## src/rtl/rename_map_table_if.sv

```systemverilog
// Rename-stage bundle between decode/free list, ROB walk-back, writeback and the alias table.
// The table side (slave) returns lookups and the rename stall combinationally.
interface rename_map_table_if #(
    parameter int ARCH_W = 5,
    parameter int PHYS_W = 6
);
    logic              rename_en;
    logic [ARCH_W-1:0] l_rs;
    logic [ARCH_W-1:0] l_rt;
    logic [ARCH_W-1:0] l_rd;
    logic [PHYS_W-1:0] p_rd_new;
    logic              fl_empty;
    logic              stall_recover;
    logic              recover;
    logic [ARCH_W-1:0] rec_l_rd;
    logic [PHYS_W-1:0] rec_p_rd_old;
    logic              wb_en;
    logic [PHYS_W-1:0] wb_p_rd;
    logic [PHYS_W-1:0] p_rs;
    logic [PHYS_W-1:0] p_rt;
    logic [PHYS_W-1:0] p_rd_old;
    logic              p_rs_rdy;
    logic              p_rt_rdy;
    logic              rename_stall;

    modport master (
        output rename_en, l_rs, l_rt, l_rd, p_rd_new, fl_empty, stall_recover,
               recover, rec_l_rd, rec_p_rd_old, wb_en, wb_p_rd,
        input  p_rs, p_rt, p_rd_old, p_rs_rdy, p_rt_rdy, rename_stall
    );

    modport slave (
        input  rename_en, l_rs, l_rt, l_rd, p_rd_new, fl_empty, stall_recover,
               recover, rec_l_rd, rec_p_rd_old, wb_en, wb_p_rd,
        output p_rs, p_rt, p_rd_old, p_rs_rdy, p_rt_rdy, rename_stall
    );
endinterface

```

## src/rtl/rename_map_table.sv

```systemverilog
// Register alias table with per-PR ready bits and ROB walk-back restore.
// Latency: lookups combinational from the pre-edge map; updates land at the next rising edge.
// Backpressure: rename_stall when free list empty or recovery pending/active; writeback never blocked.
module rename_map_table #(
    parameter int ARCH_REGS = 32,
    parameter int PHYS_REGS = 64,
    parameter int ARCH_W    = 5,
    parameter int PHYS_W    = 6
) (
    input  logic              clk,
    input  logic              rst,
    rename_map_table_if.slave rif
);

    logic [PHYS_W-1:0]    map_q [ARCH_REGS];
    logic [PHYS_REGS-1:0] ready_q;
    logic [PHYS_REGS-1:0] ready_d;
    logic [PHYS_W-1:0]    p_rs;
    logic [PHYS_W-1:0]    p_rt;
    logic                 rename_stall;
    logic                 rename_do;

    assign p_rs = map_q[rif.l_rs];
    assign p_rt = map_q[rif.l_rt];

    assign rename_stall = rif.rename_en & (rif.fl_empty | rif.stall_recover | rif.recover);
    assign rename_do    = rif.rename_en & ~rename_stall;

    assign rif.p_rs         = p_rs;
    assign rif.p_rt         = p_rt;
    assign rif.p_rd_old     = map_q[rif.l_rd];
    assign rif.rename_stall = rename_stall;
    // Same-cycle writeback bypasses the ready table so a consumer need not wait an edge.
    assign rif.p_rs_rdy     = ready_q[p_rs] | (rif.wb_en & (rif.wb_p_rd == p_rs));
    assign rif.p_rt_rdy     = ready_q[p_rt] | (rif.wb_en & (rif.wb_p_rd == p_rt));

    // Allocation clear is applied after the writeback set so it wins on a collision.
    always_comb begin
        ready_d = ready_q;
        if (rif.wb_en) begin
            ready_d[rif.wb_p_rd] = 1'b1;
        end
        if (rename_do) begin
            ready_d[rif.p_rd_new] = 1'b0;
        end
    end

    always_ff @(posedge clk or negedge rst) begin
        if (!rst) begin
            ready_q <= '1;
        end else begin
            ready_q <= ready_d;
        end
    end

    // rename_do is already low while recover is high, so the two writes never coincide.
    always_ff @(posedge clk or negedge rst) begin
        if (!rst) begin
            for (int i = 0; i < ARCH_REGS; i++) begin
                map_q[i] <= PHYS_W'(i);
            end
        end else if (rif.recover) begin
            map_q[rif.rec_l_rd] <= rif.rec_p_rd_old;
        end else if (rename_do) begin
            map_q[rif.l_rd] <= rif.p_rd_new;
        end
    end

endmodule

```

## src/flat_wrapper.sv

```systemverilog
// flat-port wrapper written by rule: the top's interface ports become plain ports
module rename_map_table_flat 
#(
    parameter int ARCH_REGS = 32,
    parameter int PHYS_REGS = 64,
    parameter int ARCH_W    = 5,
    parameter int PHYS_W    = 6
)
  (clk, rst, rif_rename_en, rif_l_rs, rif_l_rt, rif_l_rd, rif_p_rd_new, rif_fl_empty, rif_stall_recover, rif_recover, rif_rec_l_rd, rif_rec_p_rd_old, rif_wb_en, rif_wb_p_rd, rif_p_rs, rif_p_rt, rif_p_rd_old, rif_p_rs_rdy, rif_p_rt_rdy, rif_rename_stall);
  rename_map_table_if #(.ARCH_W(ARCH_W), .PHYS_W(PHYS_W)) rif_i ();
  input  logic clk;
  input  logic rst;
  input wire logic [$bits(rif_i.rename_en)-1:0] rif_rename_en;
  input wire logic [$bits(rif_i.l_rs)-1:0] rif_l_rs;
  input wire logic [$bits(rif_i.l_rt)-1:0] rif_l_rt;
  input wire logic [$bits(rif_i.l_rd)-1:0] rif_l_rd;
  input wire logic [$bits(rif_i.p_rd_new)-1:0] rif_p_rd_new;
  input wire logic [$bits(rif_i.fl_empty)-1:0] rif_fl_empty;
  input wire logic [$bits(rif_i.stall_recover)-1:0] rif_stall_recover;
  input wire logic [$bits(rif_i.recover)-1:0] rif_recover;
  input wire logic [$bits(rif_i.rec_l_rd)-1:0] rif_rec_l_rd;
  input wire logic [$bits(rif_i.rec_p_rd_old)-1:0] rif_rec_p_rd_old;
  input wire logic [$bits(rif_i.wb_en)-1:0] rif_wb_en;
  input wire logic [$bits(rif_i.wb_p_rd)-1:0] rif_wb_p_rd;
  output wire logic [$bits(rif_i.p_rs)-1:0] rif_p_rs;
  output wire logic [$bits(rif_i.p_rt)-1:0] rif_p_rt;
  output wire logic [$bits(rif_i.p_rd_old)-1:0] rif_p_rd_old;
  output wire logic [$bits(rif_i.p_rs_rdy)-1:0] rif_p_rs_rdy;
  output wire logic [$bits(rif_i.p_rt_rdy)-1:0] rif_p_rt_rdy;
  output wire logic [$bits(rif_i.rename_stall)-1:0] rif_rename_stall;
  assign rif_i.rename_en = rif_rename_en;
  assign rif_i.l_rs = rif_l_rs;
  assign rif_i.l_rt = rif_l_rt;
  assign rif_i.l_rd = rif_l_rd;
  assign rif_i.p_rd_new = rif_p_rd_new;
  assign rif_i.fl_empty = rif_fl_empty;
  assign rif_i.stall_recover = rif_stall_recover;
  assign rif_i.recover = rif_recover;
  assign rif_i.rec_l_rd = rif_rec_l_rd;
  assign rif_i.rec_p_rd_old = rif_rec_p_rd_old;
  assign rif_i.wb_en = rif_wb_en;
  assign rif_i.wb_p_rd = rif_wb_p_rd;
  assign rif_p_rs = rif_i.p_rs;
  assign rif_p_rt = rif_i.p_rt;
  assign rif_p_rd_old = rif_i.p_rd_old;
  assign rif_p_rs_rdy = rif_i.p_rs_rdy;
  assign rif_p_rt_rdy = rif_i.p_rt_rdy;
  assign rif_rename_stall = rif_i.rename_stall;
  rename_map_table #(.ARCH_REGS(ARCH_REGS), .PHYS_REGS(PHYS_REGS), .ARCH_W(ARCH_W), .PHYS_W(PHYS_W)) u_core (.clk(clk), .rst(rst), .rif(rif_i));
endmodule
```

## config.mk

```make
export PLATFORM = asap7
export DESIGN_NAME = rename_map_table_flat
export DESIGN_NICKNAME = d
export VERILOG_FILES = /design/src/rtl/rename_map_table_if.sv /design/src/rtl/rename_map_table.sv /design/src/flat_wrapper.sv
export SDC_FILE = /design/constraint.sdc
export NUM_CORES = 1
export LEC_CHECK = 0
export BUFFER_PORTS_ARGS = -buffer_cell BUFx2_ASAP7_75t_R
export CORE_ASPECT_RATIO = 1.1
export CORE_MARGIN = 1
export CORE_UTILIZATION = 50
export CORNER = BC
export CTS_CLUSTER_SIZE = 25
export DETAILED_ROUTE_END_ITERATION = 7
export HOLD_SLACK_MARGIN = 15.0
export PLACE_DENSITY = 0.65
export SLEW_MARGIN = 30
export SYNTH_ARGS = -nofsm -noshare
export SYNTH_HDL_FRONTEND = slang
export SYNTH_SLANG_ARGS = --single-unit
```

## constraint.sdc

```tcl
# times in ps, capacitances in fF
create_clock -name clk -period 450 [get_ports clk]
set_clock_uncertainty 20 [all_clocks]
set_input_delay 0 -clock clk [delete_from_list [all_inputs] [get_ports clk]]
set_output_delay 0 -clock clk [all_outputs]
set_load 2 [all_outputs]
```

=== Word-level counts from Yosys, hierarchy flattened ===
Index checks and enable logic that the tools add are counted.

* Flip-flop bits (word level): 256
* Input bits: 45
* Output and inout port bits: 21
* Word-level logic and storage cells: 95

* Order comparisons: 12
* Eq/ne operators: 2
* Multiplexer cells: 27
* Bitwise logic cells: 16
* Reduce and logical (&&, ||, !) cells: 5

{| class="wikitable"
|+ Operators by type and width
! kind !! number
|-
| $bwmux 192 || 2
|-
| $mux 192 || 2
|-
| $mux 64 || 2
|-
| $bmux 6 s5 || 3
|-
| $and 64x64->64 || 1
|-
| $not 64->64 || 1
|-
| $or 64x64->64 || 1
|-
| $demux 6 s5 || 2
|-
| $mux 6 || 8
|-
| $lt 6x7->1 const B || 4
|-
| $ge 6x6->1 const B || 4
|-
| $not 5->6 || 4
|-
| $bmux 1 s6 || 2
|-
| $demux 1 s6 || 2
|-
| $eq 6x6->1 || 2
|-
| $ge 6x1->1 const B || 2
|-
| $lt 6x1->1 const B || 2
|-
| $and 1x1->1 || 4
|-
| $logic_and 1x1->1 || 4
|-
| $mux 1 || 4
|-
| $or 1x1->1 || 4
|-
| $reduce_bool 2->1 || 1
|-
| $not 1->1 || 1
|}

=== Longest topological paths before layout ===
Gate-level depths: netlist of run 1.

* Depth in word-level cells: 8
* Depth in mapped cells: 14
* Depth with buffers taken out: 10

=== Worst setup path after synthesis of run 1 ===
No wires, ideal clock.

* Path kind: flip-flop to output port
* From: register u_core.map_q[25] (netlist name)
* To: output rif_p_rs_rdy
* Arrival: 287.4 ps
* Data required time: 430.0 ps
* Setup slack: 142.6 ps
* Cell stages (with the launch flop): 12
* Path buffers: 1
* Cell sequence: DFFASRHQNx1 -> NAND2x1 -> OA211x2 -> OR3x1 -> AO33x2 -> AOI221x1 -> INVx3 -> BUFx6f -> OR4x1 -> AND5x1 -> OR4x1 -> AOI22x1

* Longest elaborated chain between the ends: 6
* Elaborated cells on any way between the ends: 8
* Those cells by class: 1 x eq/ne; 5 x mux; 2 x bitwise

{| class="wikitable"
|+ RTL lines
! item !! RTL line !! text
|-
| start, declared || rename_map_table.sv:15 || <nowiki>logic [PHYS_W-1:0] map_q [ARCH_REGS];</nowiki>
|-
| start signal, assigned by index || rename_map_table.sv:60 || <nowiki>map_q[i] <= PHYS_W'(i);</nowiki>
|-
| start signal, assigned by index || rename_map_table.sv:63 || <nowiki>map_q[rif.rec_l_rd] <= rif.rec_p_rd_old;</nowiki>
|-
| start signal, assigned by index || rename_map_table.sv:65 || <nowiki>map_q[rif.l_rd] <= rif.p_rd_new;</nowiki>
|-
| $bmux 6 s5 (*) || rename_map_table.sv:23 || <nowiki>assign p_rs = map_q[rif.l_rs];</nowiki>
|-
| $mux 6 (implied by the code) (*) (2 in a row) || rename_map_table.sv:23 ||
|-
| named net rif_p_rs[1] || flat_wrapper.sv:25 || <nowiki>output wire logic [$bits(rif_i.p_rs)-1:0] rif_p_rs;</nowiki>
|-
| $bmux 1 s6 / $eq 6x6->1 (equally long branches) || rename_map_table.sv:34 || <nowiki>assign rif.p_rs_rdy = ready_q[p_rs] | (rif.wb_en & (rif.wb_p_rd == p_rs));</nowiki>
|-
| $mux 1 (implied by the code) / $and 1x1->1 (equally long branches) || rename_map_table.sv:34 ||
|-
| $or 1x1->1 (*) || rename_map_table.sv:34 ||
|-
| end, declared || flat_wrapper.sv:28 || <nowiki>output wire logic [$bits(rif_i.p_rs_rdy)-1:0] rif_p_rs_rdy;</nowiki>
|}

The timed path passes the listed nets; every way through them passes the cells marked *. The select of a mux whose other input is x is not followed.

=== Worst setup path after layout of run 1 ===
* From: register u_core.map_q[126] (netlist name)
* To: output rif_p_rs_rdy

* Longest elaborated chain between the ends: 6
* Elaborated cells on any way between the ends: 8
* Those cells by class: 1 x eq/ne; 5 x mux; 2 x bitwise

{| class="wikitable"
|+ RTL lines
! item !! RTL line
|-
| $bmux 6 s5 (*) || rename_map_table.sv:23
|-
| $mux 6 (implied by the code) (*) (2 in a row) || rename_map_table.sv:23
|-
| $bmux 1 s6 / $eq 6x6->1 (equally long branches) || rename_map_table.sv:34
|-
| $mux 1 (implied by the code) / $and 1x1->1 (equally long branches) || rename_map_table.sv:34
|-
| $or 1x1->1 (*) || rename_map_table.sv:34
|}

Mark *: on every way between the ends. The rest lies on a longest branch, timed or not. The select of a mux whose other input is x is not followed.

==> metrics.cfg, run 1 <==
[routing]
wl_um = 11700
drc = 0
num_vias = 30103
vias_per_cell = 9.85
wl_per_cell_um = 3.82
firstDrtPassIters = 6
first_iter_violations = 1317
antenna_left = 0

[worst_setup_path]
endpoint = rif_p_rs_rdy
cp.required_ps = 430
critPathKind = flip-flop to output port
critPathArrivalTime_ps = 414
critical_path_buf_inv_count = 1
cp_cell_sequence = NAND2x1, OA211x2, OR3x1, AO33x2, OA21x2, OR4x1, AND5x1, OR4x1, AOI22x1, BUFx2
r2r_start = u_core.ready_q[63]
cp_common_cell = OR4x1
worst-path-stages = 10
slowest_delay_ps = 62
startpoint = u_core.map_q[126]
r2r_slack_ps = 310
path_max_fanout = 32
reg2reg_depth = 4
critPathSlowestCell = DFFASRHQNx1
reg2reg_to = u_core.ready_q[63]
cp-start-kind = flip-flop
crit_family = compound AO/OA/AOI/OAI gates
worstSetupEndpointType = output port

[die]
fp.dieArea_um2 = 743
coreArea_um2 = 629
dieHeight_um = 28.5
fp-row-count = 97
initial_core_util_pct = 50.7
io_pins = 66
die_w_um = 26.1

[synth]
yosysWarningCount = 1
syn_area_per_cell_um2 = 0.127
netlist_instances = 2504
synth_top_cells_by_area = DFFASRHQNx1 30%, OA211x2 10%, NAND2x1 7.8%
synth_cell_type_count = 41
synth.ff_latch_count = 256
synth_top_area_cell = DFFASRHQNx1
synth_area_um2 = 319
synth-seq-area-share_pct = 30.4
synth_top_area_share_pct = 30.4

[cts]
clock_path_buffers = 3
clk_pin_slew_ps = 15
cts_resized = 0
postCtsSetupBuffers = 0
ctsHoldBuffers = 219
htree_levels = 1
cts_tree = built
cts-root-buf = BUFx8
cts_made_buffers = 16
cts_sinks = 256
clk_latency_ps = 71

[grt]
grt_pass1_wl_um = 16200
overflow = 0
grt_start_max_net_pins = 56
grt_use_total_pct = 18.2
grt_pass1_vias = 24672

[final_layout]
layout_common_cells = 285 x NAND2x1, 284 x BUFx2, 275 x OA211x2
layout.nets = 2898
final_common_cell = NAND2x1
area_growth_pct = 9.50
drive_gt1_share_pct = 33.0
antenna_cells = 0

[run_status]
outcome = finished clean

[job]
maxCapViolations = 0

[sta]
rsz0062_at_grt = false
slew_headroom_pct = 45.1
tns_ps = 0
clock.fmax_ghz = 2.31
worst_pin_slew_ps = 176
slew_violations = 0
fin_crit_ps = 434
min_period_over_period_pct = 96.4
setup-violations-final = 0
hold_viol_final = 0

[place]
io_buffers = 65
gp_congestion = 0.664
hpwlAfterDp_um = 7760

[power_and_ir_drop]
ir_drop_v = 0.00354
p_leak_nw = 197
total_power_mw = 3.12
p_per_area_nw_per_um2 = 8930

[min_path]
hp-class = input pin to flip-flop

## cell type report
cell class              count  area (µm²)
clock buffers              22        6.01
clock inverters             6       0.744
fillers                  3318         280
inverters                 201        8.89
multi-input cells        1775         192
flip-flops and latches    256        97.0
well taps                 194        5.66
tie cells                 256        11.2
repair buffers            347        27.7
## cells by family (layout without fill, tap and decap cells)
group                  after synthesis  after routing  synth area share, %
AO/OA/AOI/OAI                      946            946                 36.2
flip-flops                         256            256                 30.4
other                                1            256               0.0137
AND/OR/NAND/NOR                    829            829                 24.0
buffers and inverters              472            576                 9.37
## stage by stage
| step | utilization (%) | instance area [µm²] | setup slack (ps) | std cells | hold WS (ps) |
|---|---|---|---|---|---|
| after floorplan | - | 330 | 143 | 2759 | -45.8 |
| after global placement | 51.7 | 326 | 70.3 | 2804 | -5.16 |
| after detailed placement | 51.7 | 326 | 67.2 | 2804 | -5.74 |
| after CTS | 55.4 | 348 | 20.9 | 3051 | 15.2 |
| after global routing | 55.5 | 349 | 10.6 | 3057 | 17.0 |
| final | 55.5 | 349 | 16.2 | 3057 | 16.4 |
## synthesized netlist by cell type
library cell and instances:
OR5x1 7, INVx2 1, AND2x2 66, OR3x1 100, BUFx6f 8, OA31x2 35, TIEHIx1 1, BUFx2 239
OR4x1 85, AND5x1 17, AO22x1 94, OA22x2 1, NAND2x1 286, INVx1 197, OAI22x1 13, INVx3 3
NOR3x1 18, AOI221x1 5, DFFASRHQNx1 256, AND4x1 36, AO32x1 110, AOI211x1 2, OR2x2 9, OAI21x1 10
AOI22x1 24, AO31x2 1, AO222x2 6, BUFx3 19, AOI21x1 70, AO221x1 67, AO33x2 5, OA211x2 275
OA33x2 2, AND3x1 96, OA21x2 164, BUFx12f 1, AO21x1 61, NAND3x1 3, NOR2x1 106, AO211x2 1
BUFx4f 4
## where the power goes
group | internal, mW | total (mW) | switching (mW)
clock network | 0.383 | 0.722 | 0.340
registers | 0.971 | 1.20 | 0.224
logic | 0.568 | 1.20 | 0.634
total | 1.92 | 3.12 | 1.20
## routing by layer
layer	share of wire (%)	GRT usage [%]	wire length (µm)	vias to the layer above
M1	-	-	-	9815
M2	29	39.2	3420	16441
M3	49	37.5	5680	3394
M4	16	5.25	1820	419
M5	5.9	6.70	683	19
M6	0.094	0.0838	11	15
M7	0.49	0.793	57	-
## sequential cells by signal, indices dropped and copies added, names as in the netlist
signal          flops
u_core.map_q      192
u_core.ready_q     64
## worst min-delay path, delay by kind of cell
kind / cells / cell delay [ps]
AOI/OAI and AO/OA: 1 / 15
buffers and inverters: 4 / 53
and+or+nand+nor: 1 / 48
## worst min-delay path by stage
stage | endpoint | slack, ps | from | cells after the start
floorplan | u_core.map_q[0] | -46 | rst | 0
global placement | u_core.map_q[162] | -5 | rst | 1
detailed placement | u_core.map_q[162] | -6 | rst | 1
CTS | u_core.map_q[124] | 15 | rif_rec_p_rd_old[4] | 6
global route | u_core.map_q[124] | 17 | rif_rec_p_rd_old[4] | 6
finish | u_core.ready_q[31] | 16 | rif_p_rd_new[2] | 6
Power figures use the tool's default switching activity.
==> run 2: changes to the inputs <==
Settings changed: CORE_ASPECT_RATIO 1.1 to 0.9.
==> run 2 against run 1 <==
Effect of this change:
- via count up 0.35%
- global-route usage shrank 0.079 points
- largest power group is now combinational logic
- sequential share of layout area down 0.071 points
- critical path type unchanged
==> metrics.cfg, run 2 (synthesis results as in run 1) <==
[grt]
grt.busiest_layer = M2  ; unchanged
grt_start_max_net_pins = 68  ; was 56
m3_usage_pct = 33.6  ; was 37.5%
grt_pass1_wl_um = 16300  ; was 16200 µm
grtUsagem2_pct = 41.6  ; was 39.2%
grt_pass1_vias = 24762  ; was 24672
overflow = 0  ; unchanged
grt_use_total_pct = 18.1  ; was 18.2%
gr-usage-m4_pct = 10.6  ; was 5.25%

[final_layout]
reg_top3 = u_core.map_q x192, u_core.ready_q x64  ; unchanged
antenna_cells = 0  ; unchanged
area_growth_pct = 9.78  ; was 9.50%
layout.nets = 2902  ; was 2898
final_common_cell = BUFx2  ; was NAND2x1
drive_gt1_share_pct = 33.1  ; was 33.0%
layout_common_cells = 291 x BUFx2, 285 x NAND2x1, 275 x OA211x2  ; was 285 x NAND2x1, 284 x BUFx2, 275 x OA211x2
final_cell_count_no_fill = 3089  ; was 3057
largest_reg_flops = 192  ; unchanged
regMostFlops = u_core.map_q  ; unchanged

[worst_setup_path]
critPathArrivalTime_ps = 426  ; was 414 ps
cp.required_ps = 430  ; about the same
path_max_fanout = 13  ; was 32
cp_common_cell = OR4x1  ; unchanged
startpoint = u_core.map_q[180]  ; was u_core.map_q[126]
critPathKind = flip-flop to output port  ; unchanged
r2r_start = u_core.ready_q[63]  ; unchanged
worstSetupEndpointType = output port  ; unchanged
critPathSlowestCell = AO32x1  ; was DFFASRHQNx1
cp_cell_sequence = AND2x2, AO21x1, AO22x1, AO32x1, BUFx3, OA31x2, OR4x1, AND5x1, OR4x1, AOI22x1, BUFx2  ; was NAND2x1, OA211x2, OR3x1, AO33x2, OA21x2, OR4x1, AND5x1, OR4x1, AOI22x1, BUFx2
slowest_delay_ps = 58  ; was 62 ps
cp-start-kind = flip-flop  ; unchanged

[power_and_ir_drop]
p_leak_nw = 198  ; was 197 nW
p_per_area_nw_per_um2 = 8920  ; was 8930 nW/µm²
ir_drop_v = 0.00627  ; was 0.00354 V

[die]
coreArea_um2 = 631  ; was 629 µm²
dieHeight_um = 26.0  ; was 28.5 µm
die_w_um = 28.6  ; was 26.1 µm
fp-row-count = 88  ; was 97
initial_core_util_pct = 50.5  ; was 50.7%
io_pins = 66  ; unchanged
fp.dieArea_um2 = 743  ; about the same

[sta]
slew_violations = 0  ; unchanged
timing.hold.ws_ps = 18.8  ; was 16.4 ps
clock.fmax_ghz = 2.24  ; was 2.31 GHz
setup-violations-final = 0  ; unchanged
min_period_over_period_pct = 99.0  ; was 96.4%
fin_crit_ps = 446  ; was 434 ps
rsz0062_at_grt = false  ; unchanged
tns_ps = 0  ; unchanged
worst_pin_slew_ps = 215  ; was 176 ps
hold_viol_final = 0  ; unchanged
slew_headroom_pct = 32.8  ; was 45.1%

[routing]
antenna_left = 0  ; unchanged
first_iter_violations = 1049  ; was 1317
num_vias = 30209  ; was 30103
vias_per_cell = 9.78  ; was 9.85
wl_um = 11800  ; was 11700 µm
drc = 0  ; unchanged
firstDrtPassIters = 5  ; was 6
wl_per_cell_um = 3.80  ; was 3.82 µm

[job]
maxCapViolations = 0  ; unchanged

[cts]
cts-root-buf = BUFx8  ; unchanged
cts_sinks = 256  ; unchanged
htree_levels = 1  ; unchanged
clock_path_buffers = 3  ; unchanged
cts_tree = built  ; unchanged
clk_pin_slew_ps = 16  ; was 15 ps
cts_made_buffers = 17  ; was 16
postCtsSetupBuffers = 0  ; unchanged
clk_latency_ps = 72  ; was 71 ps

[min_path]
hp-start = rif_rec_l_rd[2]  ; was rif_p_rd_new[2]
hp-class = input pin to flip-flop  ; unchanged

[place]
io_buffers = 65  ; unchanged
dpl.cell_count = 2830  ; was 2804
hpwlAfterDp_um = 7600  ; was 7760 µm
gp_congestion = 0.658  ; was 0.664

[run_status]
outcome = finished clean  ; unchanged

run 2: cell count changes in the layout (fill, tap and decap cells not counted), sizes merged:
cell | before | now
INV | 206 | 207
CKINVDC | 1 | 2
BUF | 369 | 372
run 2: path summary, 6_finish.rpt:
| kind | endpoint | slack, ps | cells after the start |
|---|---|---|---|
| worst max register to register | u_core.ready_q[63] | 308 | 4 |
| worst min register to register | u_core.map_q[188] | 21 | 1 |
| min in group asynchronous | u_core.ready_q[52] | 24 | 6 |
| max in group asynchronous | u_core.map_q[180] | 209 | 8 |
| worst max-delay path | rif_p_rt_rdy | 4 | 11 |
| worst min-delay path | u_core.map_q[51] | 19 | 8 |
run 2: what timing repair did:
| action | CTS | global route |
|---|---|---|
| hold buffers | 228 | 0 |
| gates resized for setup | 0 | 0 |
| endpoints found under the hold margin | 512 | 0 |
run 2: power by group:
| part | internal, mW | switching [mW] | total, mW |
|---|---|---|---|
| logic | 0.566 | 0.632 | 1.20 |
| registers | 0.972 | 0.219 | 1.19 |
| clock network | 0.373 | 0.362 | 0.736 |
run 2: metal layers:
layer | wire length (µm) | vias to the layer above | part of all wire, %
M1 | - | 9824 | -
M2 | 3510 | 16074 | 30
M3 | 5230 | 3818 | 45
M4 | 2560 | 448 | 22
M5 | 396 | 43 | 3.4
M6 | 49 | 2 | 0.42
M7 | 0 | - | 0
run 2: cell type report:
| class | count | area (µm²) |
|---|---|---|
| fillers | 3324 | 281 |
| multi-input cells | 1775 | 192 |
| repair buffers | 350 | 27.4 |
| clock buffers | 22 | 5.74 |
| well taps | 221 | 6.44 |
| flip-flops and latches | 256 | 97.0 |
| clock inverters | 8 | 1.33 |
| inverters | 201 | 8.89 |
| tie cells | 256 | 11.2 |
run 2: metrics by stage:
step / area (µm²) / worst slack (ps) / util, % / power [mW]
CTS: 350 / 10.3 / 55.4 / 3.08
global placement: 326 / 73.1 / 51.7 / 2.30
global route: 350 / 4.00 / 55.5 / 3.18
finish: 350 / 4.38 / 55.5 / 3.13
detailed placement: 326 / 71.2 / 51.7 / 2.31
floorplan: 330 / 143 / - / 2.10
run 2: worst max-delay path: cells and delay by family (launching register included):
kind / cells / cell delay, ps
AOI/OAI and AO/OA: 5 / 134
DFF: 1 / 56
buffers and inverters: 2 / 57
and+or+nand+nor: 4 / 98
